[src/rtl/ks_serial_adder.sv]
// ks_serial_adder: digit-serial WIDTH-bit adder built on a 4-bit Kogge-Stone core.
// One 4-bit digit is added per cycle, LSB first, and the carry is chained in a register.
// Optional feature macro: KS_SERIAL_OVF_EN adds the signed-overflow output ovf.
//
// Handshake rule (both ports): a transfer happens on a rising clk edge where
// valid and ready are both high. The producer holds valid and its payload stable
// until that edge. The consumer may drive ready independently of valid.
//
// WIDTH must be a multiple of 4 and at least 4.

// 4-bit Kogge-Stone adder: two prefix levels (spans 1 and 2), no carry-in.
module kogge_stone_4bit (
  input  logic [3:0] A,
  input  logic [3:0] B,
  output logic [3:0] SUM,
  output logic       Cout
);
  logic [3:0] g;
  logic [3:0] p;
  logic [3:0] g1;
  logic [1:0] p1;
  logic [3:0] g2;

  assign g = A & B;
  assign p = A ^ B;

  // Level 1: combine each bit with its neighbour one position down.
  assign g1[0]   = g[0];
  assign g1[3:1] = g[3:1] | (p[3:1] & g[2:0]);
  // Only bits 3:2 need group-propagate for the next level.
  assign p1      = p[3:2] & p[2:1];

  // Level 2: combine with the group two positions down.
  assign g2[1:0] = g1[1:0];
  assign g2[3:2] = g1[3:2] | (p1 & g1[1:0]);

  // Carry into bit i is the group generate of bits i-1..0.
  assign SUM  = p ^ {g2[2:0], 1'b0};
  assign Cout = g2[3];
endmodule

module ks_serial_adder #(
  parameter int WIDTH = 16
) (
  input  logic             clk,
  input  logic             rst,
  input  logic             in_valid,
  output logic             in_ready,
  input  logic [WIDTH-1:0] a,
  input  logic [WIDTH-1:0] b,
  output logic             out_valid,
  input  logic             out_ready,
  output logic [WIDTH-1:0] sum,
  output logic             cout,
  output logic [1:0]       dbg_state
`ifdef KS_SERIAL_OVF_EN
  ,
  output logic             ovf
`endif
);
  localparam int D  = WIDTH / 4;
  localparam int CW = $clog2(D) + 1;
  localparam logic [CW-1:0] LAST = CW'(D - 1);

  typedef enum logic [1:0] {
    IDLE = 2'd0,
    RUN  = 2'd1,
    DONE = 2'd2
  } state_t;

  state_t           state_q, state_d;
  logic [WIDTH-1:0] a_sh_q, a_sh_d;
  logic [WIDTH-1:0] b_sh_q, b_sh_d;
  logic [WIDTH-1:0] sum_sh_q, sum_sh_d;
  logic             carry_q, carry_d;
  logic [CW-1:0]    cnt_q, cnt_d;
  logic [WIDTH-1:0] sum_q, sum_d;
  logic             cout_q, cout_d;
  logic             out_valid_q, out_valid_d;
`ifdef KS_SERIAL_OVF_EN
  logic             a_msb_q, a_msb_d;
  logic             b_msb_q, b_msb_d;
  logic             ovf_q, ovf_d;
`endif

  logic [3:0]       s1, s2;
  logic             c1, c2;
  logic             digit_carry;
  logic [WIDTH-1:0] sum_sh_next;

  // First core adds the current operand digits; second folds in the chained carry.
  kogge_stone_4bit u_core0 (
    .A    (a_sh_q[3:0]),
    .B    (b_sh_q[3:0]),
    .SUM  (s1),
    .Cout (c1)
  );

  kogge_stone_4bit u_core1 (
    .A    (s1),
    .B    ({3'b000, carry_q}),
    .SUM  (s2),
    .Cout (c2)
  );

  // c1 and c2 are mutually exclusive, so OR gives the digit's carry-out.
  assign digit_carry = c1 | c2;
  // New digit enters at the top; after D shifts the sum is LSB-aligned.
  assign sum_sh_next = (sum_sh_q >> 4) | (WIDTH'(s2) << (WIDTH - 4));

  // Next-state and datapath update for the IDLE/RUN/DONE sequencer.
  always_comb begin
    state_d  = state_q;
    a_sh_d   = a_sh_q;
    b_sh_d   = b_sh_q;
    sum_sh_d = sum_sh_q;
    carry_d  = carry_q;
    cnt_d    = cnt_q;
    sum_d    = sum_q;
    cout_d   = cout_q;
`ifdef KS_SERIAL_OVF_EN
    a_msb_d  = a_msb_q;
    b_msb_d  = b_msb_q;
    ovf_d    = ovf_q;
`endif
    case (state_q)
      IDLE: begin
        if (in_valid && in_ready) begin
          a_sh_d  = a;
          b_sh_d  = b;
          carry_d = 1'b0;
          cnt_d   = '0;
`ifdef KS_SERIAL_OVF_EN
          a_msb_d = a[WIDTH-1];
          b_msb_d = b[WIDTH-1];
`endif
          state_d = RUN;
        end
      end
      RUN: begin
        a_sh_d   = a_sh_q >> 4;
        b_sh_d   = b_sh_q >> 4;
        sum_sh_d = sum_sh_next;
        carry_d  = digit_carry;
        cnt_d    = cnt_q + CW'(1);
        if (cnt_q == LAST) begin
          sum_d   = sum_sh_next;
          cout_d  = digit_carry;
`ifdef KS_SERIAL_OVF_EN
          ovf_d   = (a_msb_q == b_msb_q) && (sum_sh_next[WIDTH-1] != a_msb_q);
`endif
          state_d = DONE;
        end
      end
      DONE: begin
        if (out_ready) state_d = IDLE;
      end
      default: state_d = IDLE;
    endcase
    out_valid_d = (state_d == DONE);
  end

  // All state and result registers; async reset discards any in-flight work.
  always_ff @(posedge clk or posedge rst) begin
    if (rst) begin
      state_q     <= IDLE;
      a_sh_q      <= '0;
      b_sh_q      <= '0;
      sum_sh_q    <= '0;
      carry_q     <= 1'b0;
      cnt_q       <= '0;
      sum_q       <= '0;
      cout_q      <= 1'b0;
      out_valid_q <= 1'b0;
`ifdef KS_SERIAL_OVF_EN
      a_msb_q     <= 1'b0;
      b_msb_q     <= 1'b0;
      ovf_q       <= 1'b0;
`endif
    end else begin
      state_q     <= state_d;
      a_sh_q      <= a_sh_d;
      b_sh_q      <= b_sh_d;
      sum_sh_q    <= sum_sh_d;
      carry_q     <= carry_d;
      cnt_q       <= cnt_d;
      sum_q       <= sum_d;
      cout_q      <= cout_d;
      out_valid_q <= out_valid_d;
`ifdef KS_SERIAL_OVF_EN
      a_msb_q     <= a_msb_d;
      b_msb_q     <= b_msb_d;
      ovf_q       <= ovf_d;
`endif
    end
  end

  assign in_ready  = (state_q == IDLE) && !rst;
  assign out_valid = out_valid_q;
  assign sum       = sum_q;
  assign cout      = cout_q;
  assign dbg_state = state_q;
`ifdef KS_SERIAL_OVF_EN
  assign ovf       = ovf_q;
`endif
endmodule

[config.mk]
export PLATFORM = ihp-sg13g2
export DESIGN_NAME = ks_serial_adder
export DESIGN_NICKNAME = d
export VERILOG_FILES = /design/src/rtl/ks_serial_adder.sv
export SDC_FILE = /design/constraint.sdc
export NUM_CORES = 1
export LEC_CHECK = 0
export BUFFER_PORTS_ARGS = -buffer_cell sg13g2_buf_2
export CORE_MARGIN = 22
export CORE_UTILIZATION = 60
export DETAILED_ROUTE_END_ITERATION = 12
export MAX_ROUTING_LAYER = Metal4
export PLACE_DENSITY = 0.87
export SKIP_LAST_GASP = 1
export SYNTH_ARGS = -nofsm -noshare
export SYNTH_HDL_FRONTEND = slang
export SYNTH_SLANG_ARGS = --single-unit
[constraint.sdc]
create_clock -name clk -period 3.3 [get_ports clk]
set_input_delay 0.495 -clock clk [delete_from_list [all_inputs] [get_ports clk]]
set_output_delay 0.495 -clock clk [all_outputs]
set_load 0.01 [all_outputs]
==> out/metrics.yaml, run 1 <==
fanout_violations: 1
top_usage_layer: "Metal2"
drive_gt1_share_pct: 20.3
fmax_mhz: 715
drv_slew: 0
synth_most_common_cell: "nor2_1"
clock_latency_ns: 0.33
path_class: "reg2out"
start_util_pct: 61.5
max_cap_violations: 0
synth_top_cell_area_share_pct: 58.8
synth-seq-cells: 67
core.rowCount: 25
ctsResizeCount: 0
globalRoutemetal4Util_pct: 0
cts_sinks: 67
cp_slowest_cell: "dfrbpq_1"
required_ns: 2.80
yosysTopAreaCell: "dfrbpq_1"
synth_cell_types: 30
cts_tree: "built"
reg2regPathDepth: 6
use_metal3_pct: 10.6
violations: "fanout limit"
path_clk_slew_ns: 0.03
utilization_pct: 72.0
arrival_ns: 0.90
cp_max_fo: 5
register_area_um2: 3280
reg2reg_from: "dbg_state[0]"
root_buffer: "buf_4"
dieWidth_um: 140
tap_cells: 0
placed_cells: 360
drtPass1Iterations: 4
regToRegEndpoint: "a_sh_q[4]"
status: "finished, violations left"
pin_count: 57
grt_usage_pct: 9.38
ys_top_cells_by_area: "dfrbpq_1, nor2_1, mux2_1"
fin_tns_setup_ns: 0
clockBufferDepth: 2
drc: 0
tightest_slew_ns: 0.281
dieArea_um2: 19700
netlist_area_um2: 5580
drtIter0Drc: 98
antenna_found_initial: 0
synthTopCellsByCount: "nor2_1, dfrbpq_1, mux2_1"
synth_cells: 295
slowest_delay_ns: 0.23
holdWs_ns: 0.290
critical_path.startpoint: "dbg_state[0]"
grt_pass1_vias: 2371
rrSetupSlack_ns: 1.92
p_per_area_nw_per_um2: 506
crit_path_start_kind: "flip-flop"
fill_cells: 379
finalHoldViolations: 0
cpLargestDelayFamily: "flip-flops"
max_slew_margin_pct: 88.8
hold_path_class: "reg2reg"
ant_nets: 0
p_leak_uw: 0.208
wire_per_inst_um: 23.7
overflow: 0
h-tree-depth: 4
post-route-period-util_pct: 42.4
fin_skew_ns: 0.00368
fin_nets: 415
core_area_um2: 9070
multiInputGateArea_um2: 2030
finalSetupViolations: 0
fin_cells: 390
crit_path_cell_trace: "nor3_2 > buf_2"
diodes: 0
crit_buf_inv: 1
io_buffers: 56
vias_per_cell: 5.59
hpwl_um: 7120
post-cts-setup-buffers: 0
grt_max_degree: 17
ys_warn_count: 1
synth_seq_area_share_pct: 58.8
cp.depth: 2
worstSetupEndpointType: "output port"
fp.dieH_um: 140
hold_buffers: 0
syn_nets: 331
avgSynthCellArea_um2: 18.9
rsz0062_at_grt: "false"
area_growth_pct: 17.1
routed_wl_um: 9250
cts_buffers: 17
p_total_uw: 3310
gp_congestion: 0.669
grtUsagemetal2_pct: 17.1
min_period_ns: 1.40
via_count: 2182
crit_path_end: "in_ready"
grt_pass1_wl_um: 14700
max-vdd-ir-drop_uv: 5350
synthFlopType: "dfrbpq_1"
[cell families (layout without fill, tap and decap cells)]
| group | after synthesis | count (layout) | synth area share, % |
|---|---|---|---|
| xor gates and xnor gates | 9 | 9 | 2.34 |
| and+or+nand+nor | 136 | 136 | 20.4 |
| DFF | 67 | 67 | 58.8 |
| buffers and inverters | 29 | 124 | 4.87 |
| muxes | 26 | 26 | 8.48 |
| AOI/OAI and AO/OA | 28 | 28 | 5.13 |
[worst min-delay path by stage]
| stage | from | to | slack [ns] | cells after the start |
|---|---|---|---|---|
| 5_1_grt | b[15] | b_sh_q[15] | 0.30 | 3 |
| 3_3_place_gp | a_sh_q[13] | a_sh_q[13] | 0.28 | 2 |
| 6_report | a_sh_q[13] | a_sh_q[13] | 0.29 | 2 |
| 2_1_floorplan | a_sh_q[12] | a_sh_q[12] | 0.27 | 2 |
| 4_1_cts | a_sh_q[12] | a_sh_q[12] | 0.29 | 2 |
| 3_5_place_dp | a_sh_q[12] | a_sh_q[12] | 0.28 | 2 |
[through the flow]
step                instance area [µm²]  setup slack [ns]
floorplan                          5580              1.43
global placement                   6070              1.70
detailed placement                 6070              1.67
CTS                                6540              1.88
global route                       6540              1.78
finish                             6540              1.90
[layout make-up]
type	count	share of cell area [%]
clock buffers	17	6.00
repair buffers	82	10.7
multi-input cells	199	31.0
inverters	12	0.999
clock inverters	13	1.08
flip-flops and latches	67	50.2
[power by group]
part / total (µW) / switching, µW / internal [µW]
Combinational: 878 / 441 / 437
Sequential: 1820 / 174 / 1650
Clock: 607 / 230 / 377
[worst reg2reg max path: stages (launching register included)]
cell      delay [ns]
dfrbpq_1        0.25
nor2b_1         0.30
a21o_1          0.24
buf_1           0.16
buf_1           0.17
nor2_1          0.06
nor3_1          0.07
[cells in the final DEF, fill, tap and decap left out, types with 5 or more instances in the layout]
cell type,instances
mux2_1,25
a21o_1,5
buf_1,26
nor2_1,77
a21oi_1,5
nand3_1,9
nor3_1,22
xnor2_1,7
buf_8,16
dfrbpq_1,67
o21ai_1,14
nand2_1,5
buf_2,56
inv_1,25
[per-layer routing]
layer	vias up	routed length (µm)	share of wire (%)
Metal1	1219	-	-
Metal2	932	5060	55
Metal3	31	3970	43
Metal4	0	228	2.5
Metal5	-	0	0
[registers in the layout, indices dropped and copies added (netlist names)]
name / flops
sum_sh_q: 12
a_sh_q: 16
dbg_state: 1
out_valid: 1
cnt_q: 3
b_sh_q: 16
sum: 16
cout: 1
carry_q: 1
No activity file was read; power rests on OpenSTA's default activity.
==> run 2, diff against run 1 <==
--- a/config.mk
+++ b/config.mk
@@ -5,12 +5,13 @@
 export SDC_FILE = /design/constraint.sdc
 export NUM_CORES = 1
 export LEC_CHECK = 0
+export ABC_AREA = 1
 export BUFFER_PORTS_ARGS = -buffer_cell sg13g2_buf_2
 export CORE_MARGIN = 22
-export CORE_UTILIZATION = 60
+export CORE_UTILIZATION = 55
 export DETAILED_ROUTE_END_ITERATION = 12
 export MAX_ROUTING_LAYER = Metal4
-export PLACE_DENSITY = 0.87
+export PLACE_DENSITY = 0.81
 export SKIP_LAST_GASP = 1
 export SYNTH_ARGS = -nofsm -noshare
 export SYNTH_HDL_FRONTEND = slang
==> constraint.sdc (replaced) <==
create_clock -name clk -period 1.44 [get_ports clk]
set_input_delay 0.216 -clock clk [delete_from_list [all_inputs] [get_ports clk]]
set_output_delay 0.216 -clock clk [all_outputs]
set_load 0.01 [all_outputs]
==> run 2 against run 1 <==
Effect of this change:
- first-iteration DRC count up 52%
- sequential share of layout area rose by 0.97 points
- the run still ends with fanout limit unresolved
- via count up 3.7%
==> out/metrics.yaml, run 2 <==
status: "finished, violations left"
violations: "fanout limit"
drive_gt1_share_pct: 20.6  # +0.34 points
crit_buf_inv: 4  # +3
antenna_found_initial: 0  # unchanged
max_slew_margin_pct: 89.1  # +0.29 points
fin_skew_ns: 0.00370  # +0.0000183 ns
synth-seq-cells: 67  # unchanged
max_cap_violations: 0  # unchanged
synth_most_common_cell: "dfrbpq_1"
hold_buffers: 0  # unchanged
holdWs_ns: 0.0335  # -0.257 ns
finalInstanceArea_um2: 6410  # -1.9%
rsz0062_at_grt: "false"
dieWidth_um: 142  # +1.1%
layout_common_cells: "dfrbpq_1, inv_1, buf_2, nand2_1, nor2_1"
clock_latency_ns: 0.32  # about the same
utilization_pct: 69.6  # -2.4 points
slowest_delay_ns: 0.20  # -0.03 ns
cts_buffers: 17  # unchanged
routed_wl_um: 9440  # +2.0%
fp.dieH_um: 142  # +1.1%
grt_max_degree: 17  # unchanged
ant_nets: 0  # unchanged
io_buffers: 56  # unchanged
p_total_uw: 7530  # +130%
avgSynthCellArea_um2: 17.8  # -5.8%
grt_usage_pct: 9.40  # +0.027 points
tap_cells: 0  # unchanged
fmax_mhz: 827
arrival_ns: 1.39  # +0.49 ns
root_buffer: "buf_4"
dpl_cell_area_um2: 5950  # -2.0%
via_count: 2262  # +3.7%
drtIter0Drc: 149  # +52%
netlist_area_um2: 5280  # -5.5%
synth_cell_types: 22  # -27%
cpLargestDelayFamily: "buffers and inverters"
fin_tns_setup_ns: 0  # unchanged
synthFlopType: "dfrbpq_1"
wl_metal2_um: 5060  # about the same
post-route-period-util_pct: 83.9
drv_slew: 0  # unchanged
overflow: 0  # unchanged
cts_tree: "built"
synth_top_cell_area_share_pct: 62.2  # +3.4 points
cts_sinks: 67  # unchanged
synthTopCellsByCount: "dfrbpq_1, inv_1, nand2_1"
tightest_slew_ns: 0.274  # -0.00735 ns
start_util_pct: 57.3  # -4.2 points
path_class: "reg2reg"
finalHoldViolations: 0  # unchanged
synth_seq_area_share_pct: 62.2  # +3.4 points
yosysTopAreaCell: "dfrbpq_1"
cp_max_fo: 8  # +3
crit_path_start_kind: "flip-flop"
wl_metal4_um: 232  # +1.8%
core.rowCount: 25  # unchanged
fanout_violations: 1  # unchanged
syn_nets: 332  # +0.30%
pin_count: 57  # unchanged
wire_per_inst_um: 23.4  # -1.2%
diodes: 0  # unchanged
drc: 0  # unchanged
wl_metal3_um: 4150  # +4.6%
dieArea_um2: 20200  # +2.1%
required_ns: 1.62  # -1.18 ns
drtPass1Iterations: 4  # unchanged
clockBufferDepth: 2  # unchanged
synth_cells: 296  # +0.34%
min_period_ns: 1.21
ys_top_cells_by_area: "dfrbpq_1, a221oi_1, nand2_1"
crit_path_cell_trace: "inv_1 > nor2_2 > buf_1 > buf_1 > buf_1 > a221oi_1"
p_leak_uw: 0.219  # +4.9%
h-tree-depth: 4  # unchanged
max-vdd-ir-drop_uv: 14000  # +160%
vias_per_cell: 5.61  # +0.32%
path_clk_slew_ns: 0.03  # about the same
p_per_area_nw_per_um2: 1170  # +130%
fin_nets: 428  # +3.1%
hpwl_um: 7480  # +5.0%
area_growth_pct: 21.5
ys_warn_count: 1  # unchanged
cp_slowest_cell: "dfrbpq_1"
worstSetupEndpointType: "flip-flop"
grt_pass1_vias: 2408  # +1.6%
core_area_um2: 9210  # +1.5%
final_common_cell: "dfrbpq_1"
finalSetupViolations: 0  # unchanged
grt_pass1_wl_um: 14900  # +1.1%
gp_congestion: 0.653  # -2.4%
cp_common_cell: "buf_1"
ctsResizeCount: 0  # unchanged
post-cts-setup-buffers: 0  # unchanged
hold_path_class: "in2reg"
[run 2: cell count changes after synthesis, sizes merged, moves of 6 or more]
cell    delta
a21oi      +6
o21ai      +7
mux2      -18
a221oi    +22
inv       +38
nor3      -24
nand2     +43
nor2      -41
[run 2: stage by stage]
stage / instances / setup slack [ns]
3_5_place_dp: 373 / 0.237
3_3_place_gp: 373 / 0.284
5_1_grt: 403 / 0.122
4_1_cts: 403 / 0.218
6_report: 403 / 0.231
2_1_floorplan: 296 / 0.436
[run 2: metal layers]
metal   vias to the layer above  track usage (%)  share of wire, %
Metal5                        -                -                 0
Metal4                        0                0               2.5
Metal3                       42             10.7                44
Metal2                      994             17.1                54
Metal1                     1226                -                 -
[run 2: final cells by class]
cell class | instances | area (µm²)
clock buffer | 17 | 392
timing repair buffer | 90 | 777
fill | 424 | 2800
multi-input combinational | 166 | 1610
clock inverter | 13 | 70.8
inverter | 50 | 281
sequential | 67 | 3280
[run 2: power by group]
part           total, µW  switching [µW]  internal [µW]
sequential          4050             268           3780
clock               1380             514            862
combinational       2100            1200            899
[run 2: final timing paths]
| check | startpoint | endpoint | slack, ns | cells after the start |
|---|---|---|---|---|
| worst min-delay path | out_ready | out_valid | 0.03 | 2 |
| worst max register to register | dbg_state[0] | a_sh_q[3] | 0.23 | 6 |
| min in group asynchronous | rst | sum[6] | 0.30 | 3 |
| worst min register to register | b_sh_q[12] | b_sh_q[12] | 0.30 | 2 |
| max in group asynchronous | rst | sum_sh_q[11] | 0.85 | 4 |
| worst max-delay path | dbg_state[0] | a_sh_q[3] | 0.23 | 6 |
[run 2: cells by family after synthesis]
kind of cell,after synthesis,synth area share (%)
AO/OA/AOI/OAI,56,12.1
XOR/XNOR,7,1.93
buffers and inverters,63,7.32
flip-flops,67,62.2
multiplexers,8,2.75
AND/OR/NAND/NOR,95,13.7
==> run 3, diff against run 2 <==
--- a/config.mk
+++ b/config.mk
@@ -5,7 +5,7 @@
 export SDC_FILE = /design/constraint.sdc
 export NUM_CORES = 1
 export LEC_CHECK = 0
-export ABC_AREA = 1
+export ABC_AREA = 0
 export BUFFER_PORTS_ARGS = -buffer_cell sg13g2_buf_2
 export CORE_MARGIN = 22
 export CORE_UTILIZATION = 55
==> constraint.sdc (replaced) <==
create_clock -name clk -period 1.2 [get_ports clk]
set_input_delay 0.18 -clock clk [delete_from_list [all_inputs] [get_ports clk]]
set_output_delay 0.18 -clock clk [all_outputs]
set_load 0.01 [all_outputs]
==> run 3 against run 2 <==
Effect of this change:
- the run still ends with fanout limit unresolved
- sequential power is 24% higher
- core utilization down 2.3 points
- combinational power grew 17%
- register-to-register slack lost 0.11 ns
- first-iteration DRC count fell by 17%
- critical path type unchanged
- largest power group unchanged
==> out/metrics.yaml, run 3 (synthesis gave the netlist of run 1 again) <==
cp_max_fo: 8  # unchanged
utilization_pct: 67.4  # -2.3 points
tap_cells: 0  # unchanged
p_leak_uw: 0.247  # +13%
post-cts-setup-buffers: 0  # unchanged
p_per_area_nw_per_um2: 1380  # +17%
ctsResizeCount: 0  # unchanged
hold_path_class: "in2reg"
drtIter0Drc: 123  # -17%
hpwl_um: 7290  # -2.5%
fin_nets: 424  # -0.93%
vias_per_cell: 5.65  # +0.73%
drv_slew: 0  # unchanged
wl_metal3_um: 4250  # +2.4%
max-vdd-ir-drop_uv: 9890  # -29%
h-tree-depth: 4  # unchanged
routed_wl_um: 9350  # -0.94%
layout_common_cells: "nor2_1, dfrbpq_1, buf_2, mux2_1, inv_1"
crit_path_cell_trace: "nor2b_1 > buf_1 > nand4_1 > a221oi_1 > or4_1"
area_growth_pct: 18.9
drc: 0  # unchanged
fmax_mhz: 926  # +12%
register_area_um2: 3280  # unchanged
tightest_slew_ns: 0.239  # -0.0350 ns
drtPass1Iterations: 6  # +2
max_cap_violations: 0  # unchanged
cts_sinks: 67  # unchanged
post-route-period-util_pct: 90.0  # +6.1 points
fanout_violations: 1  # unchanged
finalSetupViolations: 0  # unchanged
routed.top_layer: "Metal4"
diodes: 0  # unchanged
min_period_ns: 1.08  # -0.129 ns
status: "finished, violations left"
fill_cells: 465  # +9.7%
drive_gt1_share_pct: 23.1  # +2.5 points
core_area_um2: 9860  # +7.1%
overflow: 0  # unchanged
grt_usage_pct: 8.75  # -0.65 points
antenna_found_initial: 0  # unchanged
dieArea_um2: 21000  # +4.0%
fp.dieH_um: 145  # +2.0%
finalHoldViolations: 0  # unchanged
slowest_delay_ns: 0.22  # +0.02 ns
wire_per_inst_um: 23.4  # about the same
cp_slowest_cell: "dfrbpq_1"
worstSetupEndpointType: "flip-flop"
multiInputGateArea_um2: 2030  # +26%
gp_congestion: 0.651  # -0.28%
grt_pass1_vias: 2328  # -3.3%
cts_tree: "built"
max_slew_margin_pct: 90.5  # +1.4 points
cts_buffers: 17  # unchanged
root_buffer: "buf_4"
path_clk_slew_ns: 0.03  # about the same
pin_count: 57  # unchanged
io_buffers: 56  # unchanged
start_util_pct: 56.6  # -0.70 points
fin_skew_ns: 0.00285  # -0.000849 ns
required_ns: 1.42  # -0.20 ns
via_count: 2256  # -0.27%
fin_tns_setup_ns: 0  # unchanged
core.rowCount: 26  # +4.0%
ant_nets: 0  # unchanged
grt_max_degree: 17  # unchanged
clockBufferDepth: 2  # unchanged
rrSetupSlack_ns: 0.12  # -0.11 ns
crit_path_start_kind: "flip-flop"
final_common_cell: "nor2_1"
dieWidth_um: 145  # +2.0%
clock_latency_ns: 0.33  # about the same
rsz0062_at_grt: "false"
wl_metal2_um: 4900  # -3.1%
hold_buffers: 0  # unchanged
grt_pass1_wl_um: 14700  # -1.4%
path_class: "reg2reg"
arrival_ns: 1.30  # -0.09 ns
wl_metal4_um: 203  # -13%
violations: "fanout limit"
run 3: changes by cell type in the layout (fill, tap and decap cells not counted), sizes merged, moves of 6 or more:
cell,previous run,this run
mux2,8,26
inv,63,25
nand2,49,6
a221oi,24,2
a21oi,11,5
o21ai,21,14
nor2,37,78
nor3,1,25
run 3: per-stage QoR:
step | instance area, µm² | setup WS, ns | std cells | total power [µW] | hold slack, ns
after floorplan | 5580 | 0.232 | 295 | 6840 | 0.268
after global placement | 6170 | 0.167 | 368 | 7390 | 0.276
after detailed placement | 6180 | 0.120 | 369 | 7530 | 0.282
after CTS | 6640 | 0.101 | 399 | 9220 | 0.0125
after global routing | 6640 | 0.00513 | 399 | 9640 | 0.000456
final | 6640 | 0.120 | 399 | 9140 | 0.0203
run 3: power by group:
group / total (µW) / internal [µW] / switching (µW)
combinational: 2460 / 1240 / 1220
clock: 1670 / 1040 / 632
sequential: 5010 / 4540 / 477
run 3: area by class of cell:
class                           count  share of cell area (%)
Inverter                           12                    1.01
Multi-Input combinational cell    199                    30.5
Clock buffer                       17                    5.90
Clock inverter                     13                    1.07
Sequential cell                    67                    49.4
Timing Repair Buffer               91                    12.0
run 3: final timing paths:
| kind | depth (start not counted) | from | endpoint |
|---|---|---|---|
| min | 3 | b[14] | b_sh_q[14] |
| max | 5 | dbg_state[0] | sum[15] |
| min in group asynchronous | 2 | rst | cnt_q[2] |
| min reg2reg | 2 | a_sh_q[13] | a_sh_q[13] |
| max reg2reg | 5 | dbg_state[0] | sum[15] |
| max in group asynchronous | 5 | rst | a_sh_q[0] |
run 3: layer usage:
| metal | global-route usage, % | up-vias |
|---|---|---|
| Metal5 | - | - |
| Metal1 | - | 1244 |
| Metal4 | 0.153 | 0 |
| Metal3 | 10.0 | 36 |
| Metal2 | 15.7 | 976 |
run 3: worst max-delay path, delay by kind of cell, from the launching register on:
kind / cells / cell delay, ns
AOI/OAI and AO/OA: 1 / 0.13
buffers and inverters: 1 / 0.19
DFF: 1 / 0.22
and+or+nand+nor: 3 / 0.43
